$ cat config.mk
export PLATFORM = asap7
export DESIGN_NAME = fu_alu_pipe
export DESIGN_NICKNAME = d
export VERILOG_FILES = /design/src/rtl/Purple_Jade_pkg.sv /design/src/rtl/fu_alu_pipe_alu_core.sv /design/src/rtl/fu_alu_pipe.sv
export SDC_FILE = /design/constraint.sdc
export NUM_CORES = 1
export LEC_CHECK = 0
export BUFFER_PORTS_ARGS = -buffer_cell BUFx2_ASAP7_75t_R
export CAP_MARGIN = 10
export CORE_UTILIZATION = 50
export CORNER = WC
export CTS_CLUSTER_SIZE = 24
export DETAILED_ROUTE_END_ITERATION = 6
export GPL_TIMING_DRIVEN = 1
export HOLD_SLACK_MARGIN = 5.0
export PLACE_DENSITY_LB_ADDON = 0.12
export SYNTH_ARGS = -nofsm -noshare
export SYNTH_HDL_FRONTEND = slang
export SYNTH_HIERARCHICAL = 1
export SYNTH_MINIMUM_KEEP_SIZE = 0
export SYNTH_SLANG_ARGS = --single-unit
$ cat constraint.sdc
# times in ps, capacitances in fF
create_clock -name clk_i -period 1830 [get_ports clk_i]
set_input_delay 183 -clock clk_i [delete_from_list [all_inputs] [get_ports clk_i]]
set_output_delay 183 -clock clk_i [all_outputs]
set_load 3 [all_outputs]
$ cat src/rtl/Purple_Jade_pkg.sv
// rtl/Purple_Jade_pkg.sv - shared execute-stage types, opcodes and flag indices
package Purple_Jade_pkg;

  localparam int WORD_SIZE    = 16;
  localparam int ROB_ENTRY    = 16;
  localparam int NUM_PHYS_REG = 64;
  localparam int ROB_TAG_W    = $clog2(ROB_ENTRY);
  localparam int REG_TAG_W    = $clog2(NUM_PHYS_REG);

  // Four opcode bits leave encodings 8..15 unused; they complete as zero results.
  localparam int WIDTH_OP = 4;
  localparam logic [WIDTH_OP-1:0] ADD_OP  = 4'd0;
  localparam logic [WIDTH_OP-1:0] SUB_OP  = 4'd1;
  localparam logic [WIDTH_OP-1:0] AND_OP  = 4'd2;
  localparam logic [WIDTH_OP-1:0] OR_OP   = 4'd3;
  localparam logic [WIDTH_OP-1:0] XOR_OP  = 4'd4;
  localparam logic [WIDTH_OP-1:0] SHL_OP  = 4'd5;
  localparam logic [WIDTH_OP-1:0] SHR_OP  = 4'd6;
  localparam logic [WIDTH_OP-1:0] PASS_OP = 4'd7;

  localparam int NUM_FLAGS = 4;
  localparam int FLAG_V    = 0;
  localparam int FLAG_C    = 1;
  localparam int FLAG_Z    = 2;
  localparam int FLAG_N    = 3;

  typedef struct packed {
    logic                 valid;
    logic [REG_TAG_W-1:0] dest;
    logic [NUM_FLAGS-1:0] flags;
    logic [WORD_SIZE-1:0] result;
  } CDB_t;

  typedef struct packed {
    logic [ROB_TAG_W-1:0] rob_dest;
    CDB_t                 cdb;
  } rob_wb_t;

  typedef struct packed {
    logic w_v;
    CDB_t cdb;
  } reg_wb_t;

  typedef struct packed {
    logic                 valid;
    logic                 w_v;
    logic [ROB_TAG_W-1:0] rob_dest;
    logic [REG_TAG_W-1:0] dest;
    logic [NUM_FLAGS-1:0] flags;
    logic [WORD_SIZE-1:0] result;
  } alu_stage_t;

  localparam int CDB_WIDTH    = $bits(CDB_t);
  localparam int ROB_WB_WIDTH = $bits(rob_wb_t);
  localparam int REG_WB_WIDTH = $bits(reg_wb_t);

endpackage

$ cat src/rtl/fu_alu_pipe_alu_core.sv
// rtl/fu_alu_pipe_alu_core.sv - combinational ALU result and NZCV flags
module alu_core
  import Purple_Jade_pkg::*;
#(
  parameter int WORD_SIZE_P = 16
) (
  input  logic [WIDTH_OP-1:0]    opcode,
  input  logic [WORD_SIZE_P-1:0] a,
  input  logic [WORD_SIZE_P-1:0] b,
  output logic [WORD_SIZE_P-1:0] result,
  output logic [NUM_FLAGS-1:0]   flags
);

  localparam int W       = WORD_SIZE_P;
  localparam int SHAMT_W = $clog2(WORD_SIZE_P);

  logic [W:0]         sum;
  logic [W:0]         diff;
  logic [SHAMT_W-1:0] shamt;
  logic               known;
  logic               carry;
  logic               ovf;

  // The extra top bit of diff is the unsigned borrow (set exactly when a < b).
  assign sum   = {1'b0, a} + {1'b0, b};
  assign diff  = {1'b0, a} - {1'b0, b};
  assign shamt = b[SHAMT_W-1:0];

  // Opcode decode; unknown opcodes leave result and all flags at zero.
  always_comb begin
    result = '0;
    carry  = 1'b0;
    ovf    = 1'b0;
    known  = 1'b1;
    case (opcode)
      ADD_OP: begin
        result = sum[W-1:0];
        carry  = sum[W];
        ovf    = (a[W-1] == b[W-1]) && (sum[W-1] != a[W-1]);
      end
      SUB_OP: begin
        result = diff[W-1:0];
        carry  = diff[W];
        ovf    = (a[W-1] != b[W-1]) && (diff[W-1] != a[W-1]);
      end
      AND_OP:  result = a & b;
      OR_OP:   result = a | b;
      XOR_OP:  result = a ^ b;
      SHL_OP:  result = a << shamt;
      SHR_OP:  result = a >> shamt;
      PASS_OP: result = a;
      default: known = 1'b0;
    endcase
    flags = '0;
    if (known) begin
      flags[FLAG_N] = result[W-1];
      flags[FLAG_Z] = (result == '0);
      flags[FLAG_C] = carry;
      flags[FLAG_V] = ovf;
    end
  end

endmodule

$ cat src/rtl/fu_alu_pipe.sv
// rtl/fu_alu_pipe.sv - pipelined ALU unit with backpressure, flush, optional FU_ALU_PIPE_PERF_EN counters
module fu_alu_pipe
  import Purple_Jade_pkg::*;
#(
  parameter int WORD_SIZE_P  = 16,
  parameter int NUM_STAGES_P = 2
) (
  input  logic                    clk_i,
  input  logic                    reset_n_i,
  input  logic                    exe_v_i,
  input  logic                    w_v_i,
  input  logic [WIDTH_OP-1:0]     opcode_i,
  input  logic [WORD_SIZE_P-1:0]  operand1_i,
  input  logic [WORD_SIZE_P-1:0]  operand2_i,
  input  logic [ROB_TAG_W-1:0]    rob_dest_i,
  input  logic [REG_TAG_W-1:0]    reg_dest_i,
  input  logic                    flush_i,
  output logic                    ready_o,
  input  logic                    wb_ready_i,
  output logic [ROB_WB_WIDTH-1:0] alu_rob_o,
  output logic [REG_WB_WIDTH-1:0] alu_reg_o,
  output logic [CDB_WIDTH-1:0]    cdb_o,
  output logic [31:0]             perf_ops_o,
  output logic [31:0]             perf_stall_o
);

  localparam int LAST = NUM_STAGES_P - 1;

  alu_stage_t               stage_q [NUM_STAGES_P];
  alu_stage_t               stage_d [NUM_STAGES_P];
  // move[k]: stage k takes new contents at the next edge; move[NUM_STAGES_P] is the consumer.
  logic [NUM_STAGES_P:0]    move;
  logic [WORD_SIZE_P-1:0]   core_result;
  logic [NUM_FLAGS-1:0]     core_flags;
  alu_stage_t               issue_entry;
  alu_stage_t               last;

  alu_core #(
    .WORD_SIZE_P(WORD_SIZE_P)
  ) u_alu_core (
    .opcode(opcode_i),
    .a     (operand1_i),
    .b     (operand2_i),
    .result(core_result),
    .flags (core_flags)
  );

  // Result is produced at issue; only the tags and result travel down the pipe.
  always_comb begin
    issue_entry          = '0;
    issue_entry.valid    = exe_v_i & ~flush_i;
    issue_entry.w_v      = w_v_i;
    issue_entry.rob_dest = rob_dest_i;
    issue_entry.dest     = reg_dest_i;
    issue_entry.flags    = core_flags;
    issue_entry.result   = core_result;
  end

  assign move[NUM_STAGES_P] = wb_ready_i;
  assign ready_o            = move[0];

  for (genvar k = 0; k < NUM_STAGES_P; k++) begin : g_stage
    alu_stage_t src;
    alu_stage_t nxt;

    // An empty stage always refills, so bubbles collapse toward the output.
    assign move[k] = ~stage_q[k].valid | move[k+1];

    if (k == 0) begin : g_first
      assign src = issue_entry;
    end else begin : g_next
      assign src = stage_q[k-1];
    end

    // Flush kills the entry in place even when the stage is stalled.
    always_comb begin
      nxt = stage_q[k];
      if (flush_i) begin
        nxt.valid = 1'b0;
      end else if (move[k]) begin
        nxt = src;
      end
    end

    assign stage_d[k] = nxt;
  end

  // Pipeline register bank for all stages.
  always_ff @(posedge clk_i or negedge reset_n_i) begin
    if (!reset_n_i) begin
      stage_q <= '{default: '0};
    end else begin
      stage_q <= stage_d;
    end
  end

  assign last = stage_q[LAST];

  // Output formatting; everything reads zero while the last stage is empty.
  always_comb begin
    rob_wb_t rob_w;
    reg_wb_t reg_w;
    CDB_t    cdb_w;
    rob_w = '0;
    reg_w = '0;
    cdb_w = '0;
    if (last.valid) begin
      rob_w.rob_dest   = last.rob_dest;
      rob_w.cdb.valid  = 1'b1;
      rob_w.cdb.dest   = last.dest;
      rob_w.cdb.flags  = last.flags;
      rob_w.cdb.result = last.result;
      cdb_w            = rob_w.cdb;
      cdb_w.valid      = last.w_v;
      reg_w.w_v        = last.w_v;
      reg_w.cdb        = cdb_w;
    end
    alu_rob_o = rob_w;
    alu_reg_o = reg_w;
    cdb_o     = cdb_w;
  end

`ifdef FU_ALU_PIPE_PERF_EN
  logic [31:0] ops_q;
  logic [31:0] stall_q;

  // Handoff and output-stall counters; they wrap and only reset clears them.
  always_ff @(posedge clk_i or negedge reset_n_i) begin
    if (!reset_n_i) begin
      ops_q   <= '0;
      stall_q <= '0;
    end else begin
      if (last.valid & wb_ready_i) begin
        ops_q <= ops_q + 32'd1;
      end
      if (last.valid & ~wb_ready_i) begin
        stall_q <= stall_q + 32'd1;
      end
    end
  end

  assign perf_ops_o   = ops_q;
  assign perf_stall_o = stall_q;
`else
  assign perf_ops_o   = '0;
  assign perf_stall_o = '0;
`endif

endmodule

; ---- Yosys cells after proc, flatten, opt, wreduce, memory -nomap -nowiden
; Cells that the tools add are included.
[totals]
inputBits = 52
out_inout_bits = 151
reg_bits = 64
[classes]
shifts = 2
bitwise = 9
reduce_logical = 9
eq_ne = 11
n_mux = 12
n_addsub = 2
[ops]
columns = cell, count
row1 = $pmux W16 S8, 1
row2 = $mux W32, 2
row3 = $mux W31, 1
row4 = $mux W28, 1
row5 = $mux W27, 1
row6 = $add A16 B16 Y17, 1
row7 = $sub A16 B16 Y17, 1
row8 = $and A16 B16 Y16, 1
row9 = $eq A4 B3 Y1 const B, 4
row10 = $logic_not A16 Y1, 1
row11 = $or A16 B16 Y16, 1
row12 = $shl A16 B4 Y16, 1
row13 = $shr A16 B4 Y16, 1
row14 = $xor A16 B16 Y16, 1
row15 = $eq A4 B2 Y1 const B, 2
row16 = $reduce_or A8 Y1, 1
row17 = $eq A4 B1 Y1 const B, 1
row18 = $logic_not A4 Y1, 1
row19 = $mux W4, 1
row20 = $pmux W1 S2, 2
row21 = $reduce_and A2 Y1, 2
row22 = $reduce_bool A2 Y1, 2
row23 = $mux W1, 3
row24 = $ne A1 B1 Y1, 3
row25 = 5 further kinds, 9

; ---- Logic depth before layout (Yosys ltp)
; Gate-level depths: netlist of the first run.
[logic_depth]
ltp_word = 7
depth_mapped = 19

; ---- Modules after synthesis
; Netlist of the first run, hierarchy kept.
[modules_own_cells]
columns = mod, cells_per_inst, area_each_um2, n_inst
row1 = alu_core, 624, 64.312, 1
row2 = fu_alu_pipe, 404, 53.115, 1

; ---- Worst setup path before layout of the first run
; No wires, ideal clock.
[synth_timing]
kind = input-to-reg
start = in operand2_i[0]
end = reg stage_q (netlist bit g_stage[1].src[18])
setup_slack_ps = 913.5
path_buffers = 3
setup_time_ps = 34.0
path_stages = 18
t_arrival_ps = 882.5
cell_sequence = BUFx6f > BUFx3 > BUFx3 > AND2x2 > FAx1 > INVx1 > FAx1 > INVx1 > MAJx2 > MAJx2 > AO21x1 > AO221x1 > XNOR2x2 > OA21x2 > OA21x2 > AND5x2 > OR3x1 > OA21x2
[synth_between]
elab_chain_len = 4
[synth_lines]
columns = element, line
row1 = start: declaration, fu_alu_pipe.sv:14  ; input logic [WORD_SIZE_P-1:0] operand2_i,
row2 = "$sub A16 B16 Y17, or another cell as far along", fu_alu_pipe_alu_core.sv:26  ; assign diff = {1'b0, a} - {1'b0, b};
row3 = $pmux W16 S8 *, fu_alu_pipe_alu_core.sv:35  ; case (opcode)
row4 = $logic_not A16 Y1 *, fu_alu_pipe_alu_core.sv:57  ; flags[FLAG_Z] = (result == '0);
row5 = $mux W4 *, fu_alu_pipe_alu_core.sv:55  ; if (known) begin
row6 = net core_flags[2], fu_alu_pipe.sv:34  ; logic [NUM_FLAGS-1:0] core_flags;
row7 = end signal: assignment, fu_alu_pipe.sv:93  ; stage_q <= stage_d;
row8 = end: declaration, fu_alu_pipe.sv:29  ; alu_stage_t stage_q [NUM_STAGES_P];
; Mark *: on every way through the listed nets, which the timed path passes. The rest lies on a longest branch.
; A chain may end at the register's enable or synchronous reset.

; ---- Worst setup path after layout of the first run
; Same ends and word-level chain as after synthesis.

==> flow_metrics.py, run 1 <==
metrics = {
    "min_path": {
        "hold_start": "g_stage[1].src[11]",
        "hold_depth": 1,
        "worstHoldPathType": "flop to flop",
        "hold-path-endpoint": "last[11]",
    },
    "clock_network": {
        "cts_buffers": 9,
        "cts_root_buffer": "BUFx4",
        "cts.path.max_buffers": 2,
        "clk_pin_slew_worst_paths_ps": 30,
        "clk_latency_ps": 89,
        "h-tree-depth": 3,
        "hold_buffers": 0,
        "cts_setup_buffers": 0,
        "cts_tree": "done",
        "cts_sinks": 64,
        "ctsResizeCount": 0,
    },
    "synthesis": {
        "yosysTopAreaCell": "DFFASRHQNx1",
        "syn_area_per_cell_sq_um": 0.114,
        "ys_seq_area_frac": 0.207,
        "syn_area_sq_um": 117,
        "synth.top_cell.area_share": 0.207,
        "synthCells": 1028,
        "yosysWarnings": 33,
        "synth_area_leaders": "DFFASRHQNx1, BUFx2, OA21x2",
        "synth_seq_cells": 64,
        "synth.distinct_cells": 47,
        "ys.flop_type": "DFFASRHQNx1",
        "ys_async_sr_fraction": 1.00,
    },
    "drt": {
        "via_count": 9478,
        "ant_nets": 0,
        "first_iter_violations": 217,
        "first_pass_iters": 4,
        "wire_per_inst_um": 2.34,
        "totalWireLength_um": 2880,
        "vias_per_cell": 7.71,
        "post-route-drc-count": 0,
    },
    "worst_setup_path": {
        "cp.arrival_ps": 992,
        "r2r_slack_ps": 1147,
        "reg2reg_to": "last[17]",
        "crit_type": "input port to flop",
        "r2r_start": "last[31]",
        "cp.required_ps": 1886,
        "cp_max_fo": 42,
        "setup.worst_path.start_class": "input port",
        "ff2ff_path_depth": 4,
        "cp-end-kind": "flop",
    },
    "placed_design": {
        "place_ws_ps": 817,
        "io_buffers": 138,
        "dp_hpwl_um": 2220,
        "place_congestion": 0.622,
    },
    "global_routing": {
        "grt_overflow": 0,
        "grt_usage": 0.111,
        "grt_pass1_wl_um": 4360,
        "grt_max_degree": 66,
        "grt_pass1_vias": 8390,
    },
    "power": {
        "power.density_nw_per_um2": 988,
        "pwr-share-comb": 0.471,
        "pwr-share-seq": 0.303,
        "leakage_nw": 1270,
        "p_int_mw": 0.0756,
        "swShare": 0.370,
        "switchingPower_mw": 0.0450,
        "pwr-share-clk": 0.225,
        "ir_drop_mv": 0.458,
    },
    "timing": {
        "fin_setup_tns_ps": 0,
        "fin_ws_ps": 895,
        "finalCriticalPeriod_ps": 935,
        "rsz0062_at_grt": "no",
        "finalClockSkew_ps": 4.92,
        "finalCritPeriodShare": 0.511,
        "setup_violations": 0,
        "fmax_mhz": 1070,
        "slew_headroom": 0.178,
        "finalMaxSlewViolations": 0,
        "hold_viol": 0,
        "worst_pin_slew_ps": 263,
    },
    "layout": {
        "final_cell_mix": "BUFx2, OA21x2, INVx1, AO21x1, OA211x2",
        "nNetsFinal": 1169,
        "antenna_cells": 0,
        "drive_gt1_frac": 0.419,
        "area_delta_synth_final_pct": 5.05,
        "nFillCells": 1390,
        "layout.cells.most_common": "BUFx2",
        "post-route-util": 0.534,
    },
    "floorplanning": {
        "initial_core_util": 0.508,
        "boundaryPins": 203,
        "fp.dieArea_sq_um": 300,
        "num_rows": 56,
        "core-area_sq_um": 231,
        "fp.dieW_um": 17.3,
        "die_h_um": 17.3,
    },
    "run_status": {
        "status": "finished, final reports clean",
    },
    "job": {
        "drv_cap": 0,
    },
}
[layer usage]
| metal | wire [um] | track usage | vias up |
|---|---|---|---|
| M7 | 0 | 0 | - |
| M6 | 0 | 0 | 0 |
| M5 | 133 | 0.0336 | 0 |
| M4 | 288 | 0.0235 | 150 |
| M3 | 1400 | 0.225 | 687 |
| M2 | 1050 | 0.260 | 5113 |
| M1 | - | - | 3528 |
[worst max-delay path by stage]
| stage | start | endpoint | slack [ps] |
|---|---|---|---|
| 2_1_floorplan | operand2_i[0] | g_stage[1].src[18] | 913 |
| 3_3_place_gp | operand2_i[0] | g_stage[1].src[18] | 824 |
| 3_5_place_dp | operand2_i[0] | g_stage[1].src[18] | 817 |
| 4_1_cts | operand2_i[0] | g_stage[1].src[18] | 913 |
| 5_1_grt | operand2_i[0] | g_stage[1].src[18] | 879 |
| 6_report | operand2_i[0] | g_stage[1].src[18] | 895 |
[cells in the mapped netlist (14+ instances only)]
master and count:
AND2x2 33, AND3x1 16, AO21x1 69, AOI21x1 41, BUFx2 171, DFFASRHQNx1 64
INVx1 91, MAJx2 27, NAND2x1 37, NOR2x1 52, OA211x2 69, OA21x2 102
OR2x2 22, OR3x1 59, XOR2x2 14
[final cells by class]
type	instances	area, sq um	share of cell area
multi-input combinational	668	73.1	0.592
sequential	64	24.3	0.197
tap	112	3.27	0.0265
clock buffer	15	2.08	0.0169
tie	128	5.60	0.0454
inverter	94	4.16	0.0337
timing repair buffer	149	10.9	0.0885
[critical path: stages]
cell and delay [ps]:
BUFx2 61, BUFx2 135, INVx1 113, NAND2x1 69, AO21x1 58, NOR3x1 33, OR4x1 69, OR3x1 50
OAI22x1 26, AND5x1 65, AND5x2 62, OR3x1 25, OA21x2 32
[registers in the layout, indices dropped and copies added (netlist names)]
name / cells
last: 32
g_stage.src: 32
[per-stage QoR]
| step | cell area [sq um] | power, mW | instances | hold slack [ps] |
|---|---|---|---|---|
| after floorplan | 123 | 0.0890 | 1154 | 80.5 |
| after global placement | 121 | 0.0945 | 1215 | 81.6 |
| after detailed placement | 121 | 0.0946 | 1215 | 81.8 |
| final | 123 | 0.122 | 1230 | 77.7 |
| after global routing | 123 | 0.126 | 1230 | 82.3 |
| after CTS | 123 | 0.122 | 1230 | 78.6 |
[cell families after synthesis]
family,after synthesis,share of synthesized area
buffers and inverters,294,0.170
and+or+nand+nor,253,0.201
other,2,0.000745
adders and majority gates,30,0.0354
xor gates and xnor gates,26,0.0355
DFF,64,0.207
AOI/OAI and AO/OA,359,0.350
[power groups by stage]
stage | logic, mW | registers [mW] | clock network (mW)
finish | 0.0574 | 0.0370 | 0.0274
global route | 0.0599 | 0.0373 | 0.0289
CTS | 0.0570 | 0.0370 | 0.0280
detailed placement | 0.0569 | 0.0377 | 0
global placement | 0.0568 | 0.0377 | 0
floorplan | 0.0519 | 0.0370 | 0
No activity file was read; power rests on OpenSTA's default activity.
==> run 2, diff against run 1 <==
==> constraint.sdc (replaced) <==
# times in ps, capacitances in fF
create_clock -name clk_i -period 865 [get_ports clk_i]
set_input_delay 86.5 -clock clk_i [delete_from_list [all_inputs] [get_ports clk_i]]
set_output_delay 86.5 -clock clk_i [all_outputs]
set_load 3 [all_outputs]
==> run 2 against run 1 <==
Clock power rose by 86%. Largest cell class unchanged. Critical path type unchanged. Total power up 100%. Clock skew up 0.55 ps. Worst setup slack got worse by 770 ps. First-iteration DRC count grew 0.46%. Sequential share of layout area down 0.083 points. Critical path depth is the same.
==> flow_metrics.py, run 2 (synthesized netlist as in run 1, its figures left out) <==
metrics = {
    "global_routing": {
        "grt_overflow": 0,
        "grt_max_degree": 52,
        "grt_pass1_wl_um": 4400,
        "grt_usage": 0.112,
        "grt_pass1_vias": 8516,
    },
    "timing": {
        "finalCriticalPeriod_ps": 739,
        "rsz0062_at_grt": "no",
        "hold_viol": 0,
        "slew_headroom": 0.245,
        "hold_ws_ps": 19.1,
        "finalCritPeriodShare": 0.855,
        "finalMaxSlewViolations": 0,
        "setup_violations": 0,
        "fin_setup_tns_ps": 0,
        "finalClockSkew_ps": 5.47,
        "fmax_mhz": 1350,
        "worst_pin_slew_ps": 242,
    },
    "power": {
        "ir_drop_mv": 0.792,
        "power.density_nw_per_um2": 2010,
        "leakage_nw": 1280,
    },
    "layout": {
        "drive_gt1_frac": 0.425,
        "area.sequential_sq_um": 24.3,
        "final_cell_mix": "BUFx2, OA21x2, INVx1, AO21x1, OA211x2",
        "post-route-util": 0.536,
        "nFillCells": 1394,
        "antenna_cells": 0,
        "multi_input_area_sq_um": 73.1,
        "layout.cells.most_common": "BUFx2",
        "area_delta_synth_final_pct": 5.50,
        "nNetsFinal": 1179,
    },
    "worst_setup_path": {
        "cp.arrival_ps": 798,
        "cpPeakStageDelay_ps": 87,
        "cp_top_family": "simple AND/OR/NAND/NOR gates",
        "setup.worst_path.start_class": "input port",
        "slowest_stage": "INVx1",
        "worst-path-buf-inv": 3,
        "crit_top_cell": "OR3x1",
        "r2r_start": "last[31]",
        "r2r_slack_ps": 383,
        "crit_chain": "BUFx2 > BUFx5 > INVx1 > NAND2x1 > AO21x1 > NOR3x1 > OR4x1 > OR3x1 > OAI22x1 > AND5x1 > AND5x2 > OR3x1 > OA21x2",
        "cp.required_ps": 923,
        "cp-end-kind": "flop",
        "crit_type": "input port to flop",
        "cp_max_fo": 51,
        "reg2reg_to": "last[27]",
        "ff2ff_path_depth": 4,
        "worst-path-stages": 13,
    },
    "clock_network": {
        "cts_setup_buffers": 0,
        "ctsResizeCount": 0,
        "clk_pin_slew_worst_paths_ps": 31,
        "hold_buffers": 0,
        "cts.path.max_buffers": 2,
        "clk_latency_ps": 90,
        "cts_tree": "done",
        "h-tree-depth": 3,
        "cts_root_buffer": "BUFx4",
        "cts_buffers": 9,
        "cts_sinks": 64,
    },
    "floorplanning": {
        "fp.dieW_um": 17.3,
        "boundaryPins": 203,
        "fp.dieArea_sq_um": 300,
        "die_h_um": 17.3,
        "num_rows": 56,
        "initial_core_util": 0.508,
        "core-area_sq_um": 231,
    },
    "drt": {
        "vias_per_cell": 7.72,
        "post-route-drc-count": 0,
        "first_pass_iters": 4,
        "totalWireLength_um": 2900,
        "via_count": 9580,
        "wire_per_inst_um": 2.34,
        "ant_nets": 0,
        "first_iter_violations": 218,
    },
    "job": {
        "drv_cap": 0,
    },
    "placed_design": {
        "place_congestion": 0.603,
        "dp_hpwl_um": 2280,
        "io_buffers": 138,
    },
    "min_path": {
        "worstHoldPathType": "input port to asynchronous set/reset pin",
    },
    "run_status": {
        "status": "finished, final reports clean",
    },
}
-- run 2: cell count changes in the layout (fill, tap and decap cells not counted), sizes merged --
cell	previous run	this run
BUF	164	171
INV	94	98
-- run 2: cell type report --
type | count | area share
tie cells | 128 | 0.0452
clock buffers | 12 | 0.0121
well taps | 112 | 0.0264
repair buffers | 159 | 0.0947
multi-input cells | 668 | 0.590
flip-flops and latches | 64 | 0.196
inverters | 94 | 0.0335
clock inverters | 4 | 0.00235
-- run 2: metrics by stage --
step / setup slack (ps) / cells / cell area, sq um / power [mW]
floorplan: 45.0 / 1154 / 123 / 0.187
global placement: 60.1 / 1225 / 122 / 0.199
detailed placement: 48.7 / 1225 / 122 / 0.199
CTS: 146 / 1241 / 124 / 0.250
global route: 109 / 1241 / 124 / 0.259
finish: 126 / 1241 / 124 / 0.249
-- run 2: power breakdown --
group / internal, mW / total (mW) / switching [mW]
registers: 0.0705 / 0.0781 / 0.00742
logic: 0.0538 / 0.121 / 0.0657
clock network: 0.0267 / 0.0509 / 0.0242
total: 0.151 / 0.249 / 0.0973
-- run 2: how the worst max path moves through the flow --
stage	from	to	slack [ps]
floorplan	operand2_i[0]	g_stage[1].src[18]	45
global placement	operand2_i[0]	g_stage[1].src[18]	60
detailed placement	operand2_i[0]	g_stage[1].src[18]	49
CTS	operand2_i[0]	g_stage[1].src[18]	146
global route	operand2_i[0]	g_stage[1].src[18]	109
finish	operand2_i[0]	g_stage[1].src[18]	126
-- run 2: per-layer routing --
metal / vias up / wire (um) / GRT usage
M1: 3549 / - / -
M2: 5235 / 1060 / 0.254
M3: 666 / 1460 / 0.238
M4: 130 / 257 / 0.0222
M5: 0 / 116 / 0.0306
M6: 0 / 0 / 0
M7: - / 0 / 0
